===== config.mk =====
export PLATFORM = ihp-sg13g2
export DESIGN_NAME = seven_segment_mux_driver
export DESIGN_NICKNAME = d
export VERILOG_FILES = /design/src/rtl/seven_segment_mux_driver.sv
export SDC_FILE = /design/constraint.sdc
export NUM_CORES = 1
export LEC_CHECK = 0
export ABC_AREA = 0
export BUFFER_PORTS_ARGS = -buffer_cell sg13g2_buf_2
export CAP_MARGIN = 40
export CORE_MARGIN = 18
export CORE_UTILIZATION = 57
export DETAILED_ROUTE_END_ITERATION = 8
export PLACE_DENSITY = 0.79
export SLEW_MARGIN = 10
export SYNTH_ARGS = -nofsm -noshare
export SYNTH_HDL_FRONTEND = slang
export SYNTH_SLANG_ARGS = --single-unit

===== constraint.sdc =====
create_clock -name i_clk -period 1.41 [get_ports i_clk]
set_input_delay 0 -clock i_clk [delete_from_list [all_inputs] [get_ports i_clk]]
set_output_delay 0 -clock i_clk [all_outputs]
set_load 0.02 [all_outputs]

===== src/rtl/seven_segment_mux_driver.sv =====
// rtl/seven_segment_mux_driver.sv - time-multiplexed seven-segment digit driver
// Purpose: captures a packed BCD word on i_load and scans the digits one at a time
//   onto shared segment pins, with a one-hot digit select and an optional all-off
//   gap between digits to suppress ghosting.
// Optional feature: define LEADING_ZERO_BLANK_EN to blank leading zero digits
//   (digit 0 is always shown; dp of a blanked digit is still driven).
// Ports:
//   i_clk        rising-edge clock
//   i_reset      synchronous, active-high reset
//   i_enable     0: display dark, scan frozen (load still honoured)
//   i_load       1-cycle strobe capturing i_digits_in / i_dp_in
//   i_digits_in  4*NUM_DIGITS BCD digits, [3:0] = digit 0 (rightmost)
//   i_dp_in      decimal point per digit
//   o_segments   {a,b,c,d,e,f,g} of the lit digit, registered
//   o_dp         decimal point of the lit digit, registered
//   o_digit_sel  one-hot select of the lit digit, registered
//   o_frame_done 1-cycle pulse when the last digit's lit period ends
module seven_segment_mux_driver #(
    parameter int NUM_DIGITS     = 4,
    parameter int CLK_DIV        = 1000,
    parameter int BLANK_CYCLES   = 2,
    parameter int SEG_ACTIVE_LOW = 0,
    parameter int SEL_ACTIVE_LOW = 0
) (
    input  logic                      i_clk,
    input  logic                      i_reset,
    input  logic                      i_enable,
    input  logic                      i_load,
    input  logic [4*NUM_DIGITS-1:0]   i_digits_in,
    input  logic [NUM_DIGITS-1:0]     i_dp_in,
    output logic [6:0]                o_segments,
    output logic                      o_dp,
    output logic [NUM_DIGITS-1:0]     o_digit_sel,
    output logic                      o_frame_done
);

    localparam int PW = $clog2(CLK_DIV + 1);
    localparam int IW = (NUM_DIGITS > 1) ? $clog2(NUM_DIGITS) : 1;
    localparam int GW = (BLANK_CYCLES > 1) ? $clog2(BLANK_CYCLES) : 1;

    localparam logic [PW-1:0] PRESC_LAST = PW'(CLK_DIV - 1);
    localparam logic [GW-1:0] GAP_LAST   = GW'((BLANK_CYCLES > 0) ? BLANK_CYCLES - 1 : 0);
    localparam logic [IW-1:0] IDX_LAST   = IW'(NUM_DIGITS - 1);

    // Pin-level "off" values; XOR with these applies the output polarity.
    localparam logic [6:0]            SEG_OFF = (SEG_ACTIVE_LOW != 0) ? 7'h7F : 7'h00;
    localparam logic                  DP_OFF  = (SEG_ACTIVE_LOW != 0) ? 1'b1 : 1'b0;
    localparam logic [NUM_DIGITS-1:0] SEL_OFF = (SEL_ACTIVE_LOW != 0) ? {NUM_DIGITS{1'b1}} : '0;

    typedef enum logic {ST_SHOW, ST_GAP} state_t;

    state_t                    r_state;
    logic [IW-1:0]             r_idx;
    logic [PW-1:0]             r_presc;
    logic [GW-1:0]             r_gap;
    logic [4*NUM_DIGITS-1:0]   r_digits;
    logic [NUM_DIGITS-1:0]     r_dps;
    logic [6:0]                r_cur_seg;
    logic                      r_cur_dp;

    logic [3:0]                w_digit;
    logic                      w_digit_dp;
    logic [NUM_DIGITS-1:0]     w_sel;
    logic                      w_lz_blank;
    logic [6:0]                w_dec;
    logic [6:0]                w_show_seg;
    logic                      w_show_dp;
    logic [IW-1:0]             w_idx_next;
`ifdef LEADING_ZERO_BLANK_EN
    logic                      w_upper_zero;
`endif

    always_comb begin
        w_digit    = 4'hF;
        w_digit_dp = 1'b0;
        w_sel      = '0;
        w_lz_blank = 1'b0;
        for (int k = 0; k < NUM_DIGITS; k++) begin
            if (r_idx == IW'(k)) begin
                w_digit    = r_digits[4*k +: 4];
                w_digit_dp = r_dps[k];
                w_sel[k]   = 1'b1;
            end
        end
`ifdef LEADING_ZERO_BLANK_EN
        // Walking down from the top digit, a digit stays a leading zero only
        // while every digit above it is zero too; digit 0 is never blanked.
        w_upper_zero = 1'b1;
        for (int k = NUM_DIGITS - 1; k >= 1; k--) begin
            w_upper_zero = w_upper_zero && (r_digits[4*k +: 4] == 4'h0);
            if (r_idx == IW'(k)) begin
                w_lz_blank = w_upper_zero;
            end
        end
`endif

        w_dec = 7'b0000000;
        case (w_digit)
            4'd0:    w_dec = 7'b1111110;
            4'd1:    w_dec = 7'b0110000;
            4'd2:    w_dec = 7'b1101101;
            4'd3:    w_dec = 7'b1111001;
            4'd4:    w_dec = 7'b0110011;
            4'd5:    w_dec = 7'b1011011;
            4'd6:    w_dec = 7'b1011111;
            4'd7:    w_dec = 7'b1110000;
            4'd8:    w_dec = 7'b1111111;
            4'd9:    w_dec = 7'b1111011;
            default: w_dec = 7'b0000000;
        endcase
        if (w_lz_blank) begin
            w_dec = 7'b0000000;
        end

        // The pattern is sampled from the shadow only on the first lit cycle of a
        // period and then held, so a load never changes a digit mid-period.
        w_show_seg = (r_presc == '0) ? w_dec      : r_cur_seg;
        w_show_dp  = (r_presc == '0) ? w_digit_dp : r_cur_dp;
        w_idx_next = (r_idx == IDX_LAST) ? '0 : r_idx + 1'b1;
    end

    always_ff @(posedge i_clk) begin
        if (i_reset) begin
            r_state      <= ST_SHOW;
            r_idx        <= '0;
            r_presc      <= '0;
            r_gap        <= '0;
            r_digits     <= {NUM_DIGITS{4'hF}};
            r_dps        <= '0;
            r_cur_seg    <= 7'b0000000;
            r_cur_dp     <= 1'b0;
            o_segments   <= SEG_OFF;
            o_dp         <= DP_OFF;
            o_digit_sel  <= SEL_OFF;
            o_frame_done <= 1'b0;
        end else begin
            if (i_load) begin
                r_digits <= i_digits_in;
                r_dps    <= i_dp_in;
            end
            o_frame_done <= 1'b0;

            if (!i_enable) begin
                o_segments  <= SEG_OFF;
                o_dp        <= DP_OFF;
                o_digit_sel <= SEL_OFF;
            end else begin
                case (r_state)
                    ST_SHOW: begin
                        o_segments  <= w_show_seg ^ SEG_OFF;
                        o_dp        <= w_show_dp ^ DP_OFF;
                        o_digit_sel <= w_sel ^ SEL_OFF;
                        r_cur_seg   <= w_show_seg;
                        r_cur_dp    <= w_show_dp;
                        if (r_presc == PRESC_LAST) begin
                            r_presc      <= '0;
                            o_frame_done <= (r_idx == IDX_LAST);
                            if (BLANK_CYCLES == 0) begin
                                r_idx <= w_idx_next;
                            end else begin
                                r_state <= ST_GAP;
                            end
                        end else begin
                            r_presc <= r_presc + 1'b1;
                        end
                    end
                    default: begin
                        o_segments  <= SEG_OFF;
                        o_dp        <= DP_OFF;
                        o_digit_sel <= SEL_OFF;
                        if (r_gap == GAP_LAST) begin
                            r_gap   <= '0;
                            r_state <= ST_SHOW;
                            r_idx   <= w_idx_next;
                        end else begin
                            r_gap <= r_gap + 1'b1;
                        end
                    end
                endcase
            end
        end
    end

endmodule


===== ihp-sg13g2_excerpts/config.mk =====
# Some lines of ihp-sg13g2/config.mk
# A value set with ?= is a default, which the design's own settings replace.
export DONT_USE_CELLS += \
sg13g2_lgcp_1 \
sg13g2_sighold \
sg13g2_slgcp_1 \
sg13g2_dfrbp_2
export MIN_ROUTING_LAYER    ?= Metal2
export MAX_ROUTING_LAYER    ?= Metal5

===== ihp-sg13g2_excerpts/tech.lef =====
# Some lines of ihp-sg13g2/lef/sg13g2_tech.lef
LAYER Metal2
  TYPE ROUTING ;
  DIRECTION VERTICAL ;
  PITCH 0.48 ;
  WIDTH 0.20 ;
END Metal2
LAYER Metal3
  TYPE ROUTING ;
  DIRECTION HORIZONTAL ;
  PITCH 0.42 ;
  WIDTH 0.20 ;
END Metal3
LAYER Metal4
  TYPE ROUTING ;
  DIRECTION VERTICAL ;
  PITCH 0.48 ;
  WIDTH 0.20 ;
END Metal4
LAYER Metal5
  TYPE ROUTING ;
  DIRECTION HORIZONTAL ;
  PITCH 0.42 ;
  WIDTH 0.20 ;
END Metal5
# Some lines of ihp-sg13g2/lef/sg13g2_stdcell.lef
SITE CoreSite
  CLASS CORE ;
  SIZE 0.48 BY 3.78 ;
END CoreSite

===== ihp-sg13g2_excerpts/setRC.tcl =====
# Some lines of ihp-sg13g2/setRC.tcl
# kohm/um and pF/um, for estimates until the routed wires are extracted.
set_layer_rc -layer Metal2 -resistance 2.53519E-03 -capacitance 1.69121E-04
set_layer_rc -layer Metal3 -resistance 1.54329E-03 -capacitance 1.82832E-04
set_layer_rc -layer Metal4 -resistance 6.31424E-04 -capacitance 1.66454E-04
set_layer_rc -layer Metal5 -resistance 6.84051E-04 -capacitance 8.57431E-05
set_wire_rc -signal -resistance 2.07259E-03 -capacitance 1.73072E-04
set_wire_rc -clock -resistance 2.48603E-03 -capacitance 1.44812E-04

===== ihp-sg13g2_excerpts/cells.lib =====
/* Parts of the Liberty data used for synthesis and timing (excerpt, values as in the source).
   Cells: for some kinds of gate, the type with the most instances after synthesis. It also covers
   part of the worst setup path after layout. Some of that path's arcs have their delay table, with
   only the index points near the path's slews and loads. Where several tables fit an arc's edges,
   the slowest sets its delay; tables that set no delay on this path are left out. Everything else
   is left out. */
/* ihp-sg13g2/lib/sg13g2_stdcell_typ_1p20V_25C.lib */
library (sg13g2_stdcell_typ_1p20V_25C) {
  delay_model : table_lookup;
  capacitive_load_unit (1,pf);
  leakage_power_unit : "1pW";
  time_unit : "1ns";
  voltage_unit : "1V";
  nom_temperature : 25;
  nom_voltage : 1.2;
  operating_conditions (sg13g2_stdcell_typ_1p20V_25C) {
    process : 1;
    temperature : 25;
    voltage : 1.2;
  }
  lu_table_template (TIMING_DELAY_7x7ds1) {
    variable_1 : input_net_transition;
    variable_2 : total_output_net_capacitance;
  }
  cell (sg13g2_and2_1) {
    area : 9.072;
    pin (X) {
      direction : "output";
      function : "(A*B)";
      max_capacitance : 0.3;
      timing () {
        related_pin : "B";
        timing_sense : positive_unate;
        timing_type : combinational;
        cell_rise (TIMING_DELAY_7x7ds1) {
          index_1 ("0.0186, 0.0966");
          index_2 ("0.001, 0.0234, 0.039");
          values ( \
            "0.0708644, 0.139707, 0.183297", \
            "0.101782, 0.171414, 0.21506" \
          );
        }
      }
    }
    pin (A) {
      direction : "input";
      capacitance : 0.00254256;
    }
    pin (B) {
      direction : "input";
      capacitance : 0.00253612;
    }
  }
  cell (sg13g2_dfrbpq_1) {
    area : 48.9888;
    cell_leakage_power : 510.516;
    pin (Q) {
      direction : "output";
      function : "IQ";
      max_capacitance : 0.3;
    }
    pin (CLK) {
      direction : "input";
      capacitance : 0.00276968;
    }
    pin (D) {
      direction : "input";
      capacitance : 0.00141962;
    }
    pin (RESET_B) {
      direction : "input";
      capacitance : 0.00508666;
    }
    ff (IQ,IQN) {
      clear : "RESET_B'";
      clocked_on : "CLK";
      next_state : "D";
    }
  }
  cell (sg13g2_dfrbpq_2) {
    area : 50.8032;
    pin (Q) {
      direction : "output";
      function : "IQ";
      max_capacitance : 0.6;
      timing () {
        related_pin : "CLK";
        timing_sense : non_unate;
        timing_type : rising_edge;
        cell_rise (TIMING_DELAY_7x7ds1) {
          index_1 ("0.0186, 0.0966");
          index_2 ("0.0468, 0.078");
          values ( \
            "0.239245, 0.282804", \
            "0.276785, 0.320311" \
          );
        }
      }
    }
    pin (CLK) {
      direction : "input";
      capacitance : 0.00277906;
    }
    pin (D) {
      direction : "input";
      capacitance : 0.00142328;
    }
    pin (RESET_B) {
      direction : "input";
      capacitance : 0.00513072;
    }
    ff (IQ,IQN) {
      clear : "RESET_B'";
      clocked_on : "CLK";
      next_state : "D";
    }
  }
  cell (sg13g2_mux4_1) {
    area : 38.1024;
    pin (X) {
      direction : "output";
      function : "(A0*(!S0*!S1))+(A1*(S0*!S1))+(A2*(!S0*S1))+(A3*(S0*S1))";
      max_capacitance : 0.3;
      timing () {
        related_pin : "S0";
        timing_sense : negative_unate;
        timing_type : combinational;
        when : "(A2 * !A3 * S1)";
        cell_fall (TIMING_DELAY_7x7ds1) {
          index_1 ("0.0966, 0.174");
          index_2 ("0.001, 0.0234");
          values ( \
            "0.234428, 0.315231", \
            "0.259685, 0.3404" \
          );
        }
      }
    }
    pin (A0) {
      direction : "input";
      capacitance : 0.0027824;
    }
    pin (A1) {
      direction : "input";
      capacitance : 0.00275974;
    }
    pin (A2) {
      direction : "input";
      capacitance : 0.00278105;
    }
    pin (A3) {
      direction : "input";
      capacitance : 0.00284281;
    }
    pin (S0) {
      direction : "input";
      capacitance : 0.00824878;
    }
    pin (S1) {
      direction : "input";
      capacitance : 0.00501805;
    }
  }
  cell (sg13g2_nand2_1) {
    area : 7.2576;
    cell_leakage_power : 81.2456;
    pin (Y) {
      direction : "output";
      function : "!(A*B)";
      max_capacitance : 0.3;
    }
    pin (A) {
      direction : "input";
      capacitance : 0.00288593;
    }
    pin (B) {
      direction : "input";
      capacitance : 0.00297812;
    }
  }
  cell (sg13g2_nand3_1) {
    area : 9.072;
    pin (Y) {
      direction : "output";
      function : "!(A*B*C)";
      max_capacitance : 0.3;
      timing () {
        related_pin : "A";
        timing_sense : negative_unate;
        timing_type : combinational;
        cell_fall (TIMING_DELAY_7x7ds1) {
          index_1 ("0.174, 0.3294, 0.6408");
          index_2 ("0.001, 0.0234");
          values ( \
            "0.0856332, 0.252329", \
            "0.108146, 0.311207", \
            "0.140848, 0.401689" \
          );
        }
      }
    }
    pin (A) {
      direction : "input";
      capacitance : 0.00287977;
    }
    pin (B) {
      direction : "input";
      capacitance : 0.00300949;
    }
    pin (C) {
      direction : "input";
      capacitance : 0.00297917;
    }
  }
  cell (sg13g2_nor2_1) {
    area : 7.2576;
    cell_leakage_power : 82.9235;
    pin (Y) {
      direction : "output";
      function : "!(A+B)";
      max_capacitance : 0.3;
    }
    pin (A) {
      direction : "input";
      capacitance : 0.00304068;
    }
    pin (B) {
      direction : "input";
      capacitance : 0.00291906;
    }
  }
  cell (sg13g2_o21ai_1) {
    area : 9.072;
    pin (Y) {
      direction : "output";
      function : "!((A1+A2)*B1)";
      max_capacitance : 0.3;
      timing () {
        related_pin : "A1";
        timing_sense : negative_unate;
        timing_type : combinational;
        cell_rise (TIMING_DELAY_7x7ds1) {
          index_1 ("0.0186, 0.0966");
          index_2 ("0.001, 0.0234");
          values ( \
            "0.0668415, 0.223627", \
            "0.0953483, 0.256032" \
          );
        }
      }
      timing () {
        related_pin : "A2";
        timing_sense : negative_unate;
        timing_type : combinational;
        cell_rise (TIMING_DELAY_7x7ds1) {
          index_1 ("0.0966, 0.174");
          index_2 ("0.001, 0.0234");
          values ( \
            "0.0878974, 0.251992", \
            "0.108542, 0.286795" \
          );
        }
      }
    }
    pin (A1) {
      direction : "input";
      capacitance : 0.00337155;
    }
    pin (A2) {
      direction : "input";
      capacitance : 0.0033406;
    }
    pin (B1) {
      direction : "input";
      capacitance : 0.00320963;
    }
  }
}

# After elaboration in Yosys (flattened, before gate mapping)
# Memory sizes are Yosys's and may differ from the RTL's.
# Index checks and enable logic that the tools add are counted.
dict set report word_totals {
  reg_bits 55
  mem_bits_ro 112
  inputBits 24
  output_inout_bits 13
  elab_cells 50
  n_memories 1
}
# name depth width read_ports rd_ports_with_merged_regs write_ports line_no
set memory_table {}
lappend memory_table {{(name not given)} 16 7 1 0 0 98} ;# case (w_digit)
dict set report op_classes {
  addsub 3
  eq_ne 4
  n_mux 20
  bitwise_logic 3
  reduce_logical 7
}
# operator n
set op_table {}
lappend op_table {{$mux 4} 4}
lappend op_table {{$mux 1} 13}
lappend op_table {{$add 10x1->10 const B} 1}
lappend op_table {{$eq 10x10->1 const B} 1}
lappend op_table {{$logic_not 10->1} 1}
lappend op_table {{$mux 10} 1}
lappend op_table {{$mux 7} 1}
lappend op_table {{$eq 2x2->1 const B} 2}
lappend op_table {{$reduce_and 2->1} 2}
lappend op_table {{$reduce_or 4->1} 1}
lappend op_table {{$not 1->1} 3}
lappend op_table {{$reduce_and 3->1} 1}
lappend op_table {{$reduce_or 3->1} 1}
lappend op_table {{$add 2x1->2 const B} 1}
lappend op_table {{$eq 2x1->1 const B} 1}
lappend op_table {{$logic_not 2->1} 1}
lappend op_table {{$mux 2} 1}
lappend op_table {{$add 1x1->1 const B} 1}

# Longest topological paths before layout
# An unclocked memory read counts as a cell.
dict set report logic_depth {
  word_depth 7
  depth_mapped 7
  ltp_nobuf 5
}

# Least setup slack after synthesis
# No wires, ideal clock.
dict set report synth_path {
  kind {register to register}
  from {register r_idx[0]}
  to {register r_cur_seg[0]}
  setup_ns 0.125
  arrival_time_ns 1.061
  required_time_ns 1.285
  setup_slack_ns 0.224
  stages_incl_launch_ff 7
  path_buffers 1
  period_less_slack_ns 1.186
  cell_sequence {dfrbpq_1 > buf_16 > mux4_1 > o21ai_1 > nand3_1 > o21ai_1 > nor2b_1}
}
dict set report synth_between {
  elab_chain_len 7
  elab_cells_between_ends 10
  classes_between {3 x eq/ne; 5 x mux; 1 x reduce/logical; 1 x memory}
}
# item line_no
set synth_rtl {}
lappend synth_rtl {{from (decl)} 53} ;# logic [IW-1:0] r_idx;
lappend synth_rtl {{from (signal assigned)} 159} ;# r_idx <= w_idx_next;
lappend synth_rtl {{from (signal assigned)} 174} ;# r_idx <= w_idx_next;
lappend synth_rtl {{$logic_not 2->1} 79} ;# if (r_idx == IW'(k)) begin
lappend synth_rtl {{$mux 4 (3 in series)} 79}
lappend synth_rtl {{$mux 4 *} 79}
lappend synth_rtl {{$mem_v2 16x7 *} --}
lappend synth_rtl {{$mux 7 *} 117} ;# w_show_seg = (r_presc == '0) ? w_dec : r_cur_seg;
lappend synth_rtl {{to (signal assigned)} 153} ;# r_cur_seg <= w_show_seg;
lappend synth_rtl {{to (decl)} 58} ;# logic [6:0] r_cur_seg;
# Every way passes the cells marked *; elsewhere a longest branch is shown, timed or not.
# A chain may end at the register's enable or synchronous reset.

# Worst setup path after layout
dict set report layout_path {
  from {register r_idx[0]}
  to {register o_segments[0]}
}
dict set report layout_between {
  elab_chain_len 7
  elab_cells_between_ends 10
  classes_between {3 x eq/ne; 5 x mux; 1 x reduce/logical; 1 x memory}
}
# item line_no
set layout_rtl {}
lappend layout_rtl {{$logic_not 2->1} 79}
lappend layout_rtl {{$mux 4 (3 in series)} 79}
lappend layout_rtl {{$mux 4 *} 79}
lappend layout_rtl {{$mem_v2 16x7 *} --}
lappend layout_rtl {{$mux 7 *} 117}
lappend layout_rtl {{to (signal assigned)} 150} ;# o_segments <= w_show_seg ^ SEG_OFF;
lappend layout_rtl {{to (decl)} 31} ;# output logic [6:0] o_segments,
# Marks and branches as above.

# Use of the excerpt's cells after synthesis
# cell_type n total_area_um2
set synth_cell_usage {}
lappend synth_cell_usage {dfrbpq_1 55 2694.4}
lappend synth_cell_usage {nor2_1 25 181.4}
lappend synth_cell_usage {nand2_1 21 152.4}
lappend synth_cell_usage {o21ai_1 9 81.6}
lappend synth_cell_usage {nand3_1 8 72.6}
lappend synth_cell_usage {and2_1 7 63.5}
lappend synth_cell_usage {mux4_1 5 190.5}
lappend synth_cell_usage {{other types (21)} 128 1440.4}
lappend synth_cell_usage {total 258 4876.9}

# Cell delays on the worst setup path of the routed design
# Extracted parasitics: loads include the wires, and delays are computed at the effective capacitance, not at the whole load.
dict set report layout_launch {
  kind {register to register}
  launch_clock_arrival_ns 0.2320
}
# cell_type arc edge_in_out input_wire_delay_ns input_slew_ns load_cap_pF cell_delay_ns
set layout_path_arcs {}
lappend layout_path_arcs {dfrbpq_2 {CLK -> Q} {rise -> rise} 0.0000 0.0509 0.0623 0.2761}
lappend layout_path_arcs {mux4_1 {S0 -> X} {rise -> fall} 0.0006 0.1328 0.0135 0.2913}
lappend layout_path_arcs {o21ai_1 {A1 -> Y} {fall -> rise} 0.0001 0.0709 0.0170 0.2001}
lappend layout_path_arcs {nand3_1 {A -> Y} {rise -> fall} 0.0002 0.1976 0.0077 0.1404}
lappend layout_path_arcs {o21ai_1 {A2 -> Y} {fall -> rise} 0.0000 0.1144 0.0046 0.1197}
lappend layout_path_arcs {and2_1 {B -> X} {rise -> rise} 0.0000 0.0929 0.0029 0.1063}
dict set report layout_path_end {
  arrival_time_ns 1.3668
  required_time_ns 1.5258
  setup_slack_ns 0.1590
}

==> flow_metrics.env <==
export IMPL_status="complete, no violations"
export IMPL_clock_skew_ns=0.00615
export IMPL_grt_pass1_wl_um=11900
export IMPL_p_leak_nw=186
export IMPL_worstReg2RegEnd="o_segments[0]$_SDFF_PP0_"
export IMPL_grt_pass1_vias=2008
export IMPL_hp_start="i_digits_in[2]"
export IMPL_p_seq_frac=0.736
export IMPL_route_metal3_wl_um=3300
export IMPL_r2r_start="r_idx[0]$_SDFFE_PP0P_"
export IMPL_required_ns=1.53
export IMPL_core_rowCount=24
export IMPL_cts_tree="built"
export IMPL_syn_cell_area_um2=4880
export IMPL_dpl_hpwl_um=5720
export IMPL_port_buffers=36
export IMPL_syn_area_per_cell_um2=18.9
export IMPL_hold_viol=0
export IMPL_wl_per_cell_um=19.7
export IMPL_setup_violations_final=0
export IMPL_maxSlewHeadroom=0.900
export IMPL_fmax_mhz=799
export IMPL_routedLengthmetal2_um=3960
export IMPL_cap_violations=0
export IMPL_drv_slew=0
export IMPL_crit_path_end_kind="register"
export IMPL_antenna_found_initial=0
export IMPL_grt_usage=0.0648
export IMPL_drtIter0Drc=51
export IMPL_power_density_nw_per_um2=498
export IMPL_finalNetCount=395
export IMPL_ys_warn_count=1
export IMPL_whs_path_depth=3
export IMPL_root_buffer="buf_4"
export IMPL_taps=0
export IMPL_yosys_area_top_type_share=0.552
export IMPL_drv_fanout=0
export IMPL_dieWidth_um=129
export IMPL_ir_worst_vdd_mv=7.31
export IMPL_cts_sinks=55
export IMPL_ys_seq_area_frac=0.552
export IMPL_drt_wl_total_um=7280
export IMPL_clkLatencyLatePin_ns=0.23
export IMPL_die_h_um=129
export IMPL_vias=1953
export IMPL_path_max_fanout=8
export IMPL_rr_worst_depth=5
export IMPL_coreArea_um2=8360
export IMPL_clkPwrFrac=0.186
export IMPL_gp_congestion=0.492
export IMPL_yosysUniqueCellTypes=28
export IMPL_synth_cells=258
export IMPL_antenna_cells=0
export IMPL_clk_pin_slew_ns=0.05
export IMPL_ys_ff_latch=55
export IMPL_hp_class="primary input to register"
export IMPL_fin_crit_sh=0.887
export IMPL_intPower_w=0.00247
export IMPL_fin_crit_ns=1.25
export IMPL_drc=0
export IMPL_utilization=0.700
export IMPL_drive_gt1_frac=0.135
export IMPL_synthTopCellsByArea="dfrbpq_1, mux2_1, mux4_1"
export IMPL_grt_max_degree=9
export IMPL_antenna_left=0
export IMPL_design_die_area_um2=16500
export IMPL_critPathKind="register to register"
export IMPL_worstMarginPinSlew_ns=0.251
export IMPL_vias_per_cell=5.28
export IMPL_htree_levels=3
export IMPL_wl_metal4_um=30
export IMPL_cts_buffers=9
export IMPL_cp_arrival_ns=1.37
export IMPL_synth_top_cell_by_area="dfrbpq_1"
export IMPL_netSwitchingFraction=0.151
export IMPL_cts_path_max_buffers=2
export IMPL_start_util=0.583
export IMPL_cp_start_kind="register"
export IMPL_power_frac_comb=0.078
export IMPL_first_pass_iters=4
export IMPL_grt_overflow=0
export IMPL_hold_end="r_digits[2]$_SDFFE_PP1P_"
export IMPL_setup_tns_ns=0
export IMPL_io_pins=37
export IMPL_rsz0062_at_grt="false"
export IMPL_reg2reg_slack_ns=0.16
export IMPL_syn_to_final_growth_pct=20.0
export IMPL_p_sw_w=0.000441
per-layer routing:
layer   part of all wire  global-route usage  up-vias
Metal1                 -                   -     1100
Metal2              0.54               0.161      844
Metal3              0.45               0.105        9
Metal4            0.0041                   0        0
Metal5                 0                   0        -
sequential cells by signal (all words and copies together) (netlist names):
name / flops
o_dp: 1
r_presc: 10
o_segments: 7
o_frame_done: 1
r_digits: 16
r_gap: 1
o_digit_sel: 4
r_cur_seg: 7
r_state: 1
r_cur_dp: 1
r_idx: 2
r_dps: 4
logic make-up after synthesis:
group / count (synthesis) / share of synthesized area
and+or+nand+nor: 120 / 0.218
DFF: 55 / 0.552
AOI/OAI and AO/OA: 32 / 0.0613
muxes: 22 / 0.102
buffers and inverters: 18 / 0.0350
xor gates and xnor gates: 10 / 0.0298
other: 1 / 0.00149
what timing repair did:
item | 4_1_cts | 5_1_grt
setup buffers | 0 | 0
hold endpoints to repair | 5 | 3
gates resized for setup | 0 | 2
hold buffers | 5 | 2
setup endpoints to repair | 0 | 8
worst max-delay path: stages, from the launching register on:
cell and delay [ns]:
dfrbpq_2 0.28, mux4_1 0.29, o21ai_1 0.20, nand3_1 0.14, o21ai_1 0.12, and2_1 0.11
layout by cell type (no fill, tap or decap), drive strengths merged:
master,n
nand2b,9
or3,1
nor2,25
xnor2,3
nand3b,2
a21oi,18
inv,4
tiehi,55
a22oi,5
nor2b,8
and2,7
buf,65
nand2,21
nand3,8
mux2,17
or2,17
dfrbpq,55
dlygate4sd3,7
xor2,7
nor3,9
nor4,2
o21ai,9
and3,6
nand4,3
mux4,5
and4,2
area by class of cell:
class                           instances  area (µm²)
Multi-Input combinational cell        184        2020
Inverter                                3        16.3
Timing Repair Buffer                   63         588
Sequential cell                        55        2700
Clock buffer                            9         131
Fill cell                             401        2510
Clock inverter                          1        5.44
Tie cell                               55         399
worst max-delay path by stage:
stage / from / end / slack, ns / depth (start not counted)
after detailed placement: r_idx[0]$_SDFFE_PP0P_ / o_segments[0]$_SDFF_PP0_ / 0.07 / 5
final: r_idx[0]$_SDFFE_PP0P_ / o_segments[0]$_SDFF_PP0_ / 0.16 / 5
after floorplan: r_idx[0]$_SDFFE_PP0P_ / r_cur_seg[0]$_SDFFE_PP0P_ / 0.22 / 6
after CTS: r_idx[0]$_SDFFE_PP0P_ / o_segments[0]$_SDFF_PP0_ / 0.05 / 5
after global routing: r_idx[0]$_SDFFE_PP0P_ / o_segments[0]$_SDFF_PP0_ / 0.03 / 5
after global placement: r_idx[0]$_SDFFE_PP0P_ / r_cur_seg[0]$_SDFFE_PP0P_ / 0.13 / 5
Yosys cell counts:
library cell,count
a21oi_1,18
a22oi_1,5
and2_1,7
and3_1,6
and4_1,2
buf_1,10
buf_16,1
buf_2,4
dfrbpq_1,55
inv_1,3
mux2_1,17
mux4_1,5
nand2_1,21
nand2b_1,9
nand3_1,8
nand3b_1,2
nand4_1,3
nor2_1,25
nor2b_1,8
nor3_1,9
nor4_1,2
o21ai_1,9
or2_1,16
or2_2,1
or3_2,1
tiehi,1
xnor2_1,3
xor2_1,7
through the flow:
step / instances / setup slack (ns) / hold slack (ns) / total power (W) / area [µm²]
after CTS: 368 / 0.0547 / 0.00109 / 0.00293 / 5810
after global placement: 353 / 0.134 / 0.176 / 0.00238 / 5590
after detailed placement: 353 / 0.0725 / 0.178 / 0.00238 / 5590
after global routing: 370 / 0.0299 / 0.00163 / 0.00301 / 5850
after floorplan: 312 / 0.224 / 0.106 / 0.00232 / 5270
final: 370 / 0.159 / 0.0178 / 0.00291 / 5850
power groups by stage:
stage | Clock, W | Combinational [W] | Sequential (W)
finish | 0.000543 | 0.000227 | 0.00214
global route | 0.000612 | 0.000253 | 0.00214
CTS | 0.000564 | 0.000221 | 0.00214
detailed placement | 0 | 0.000211 | 0.00217
global placement | 0 | 0.000205 | 0.00217
floorplan | 0 | 0.000151 | 0.00217
(Power assumes the default switching activity.)
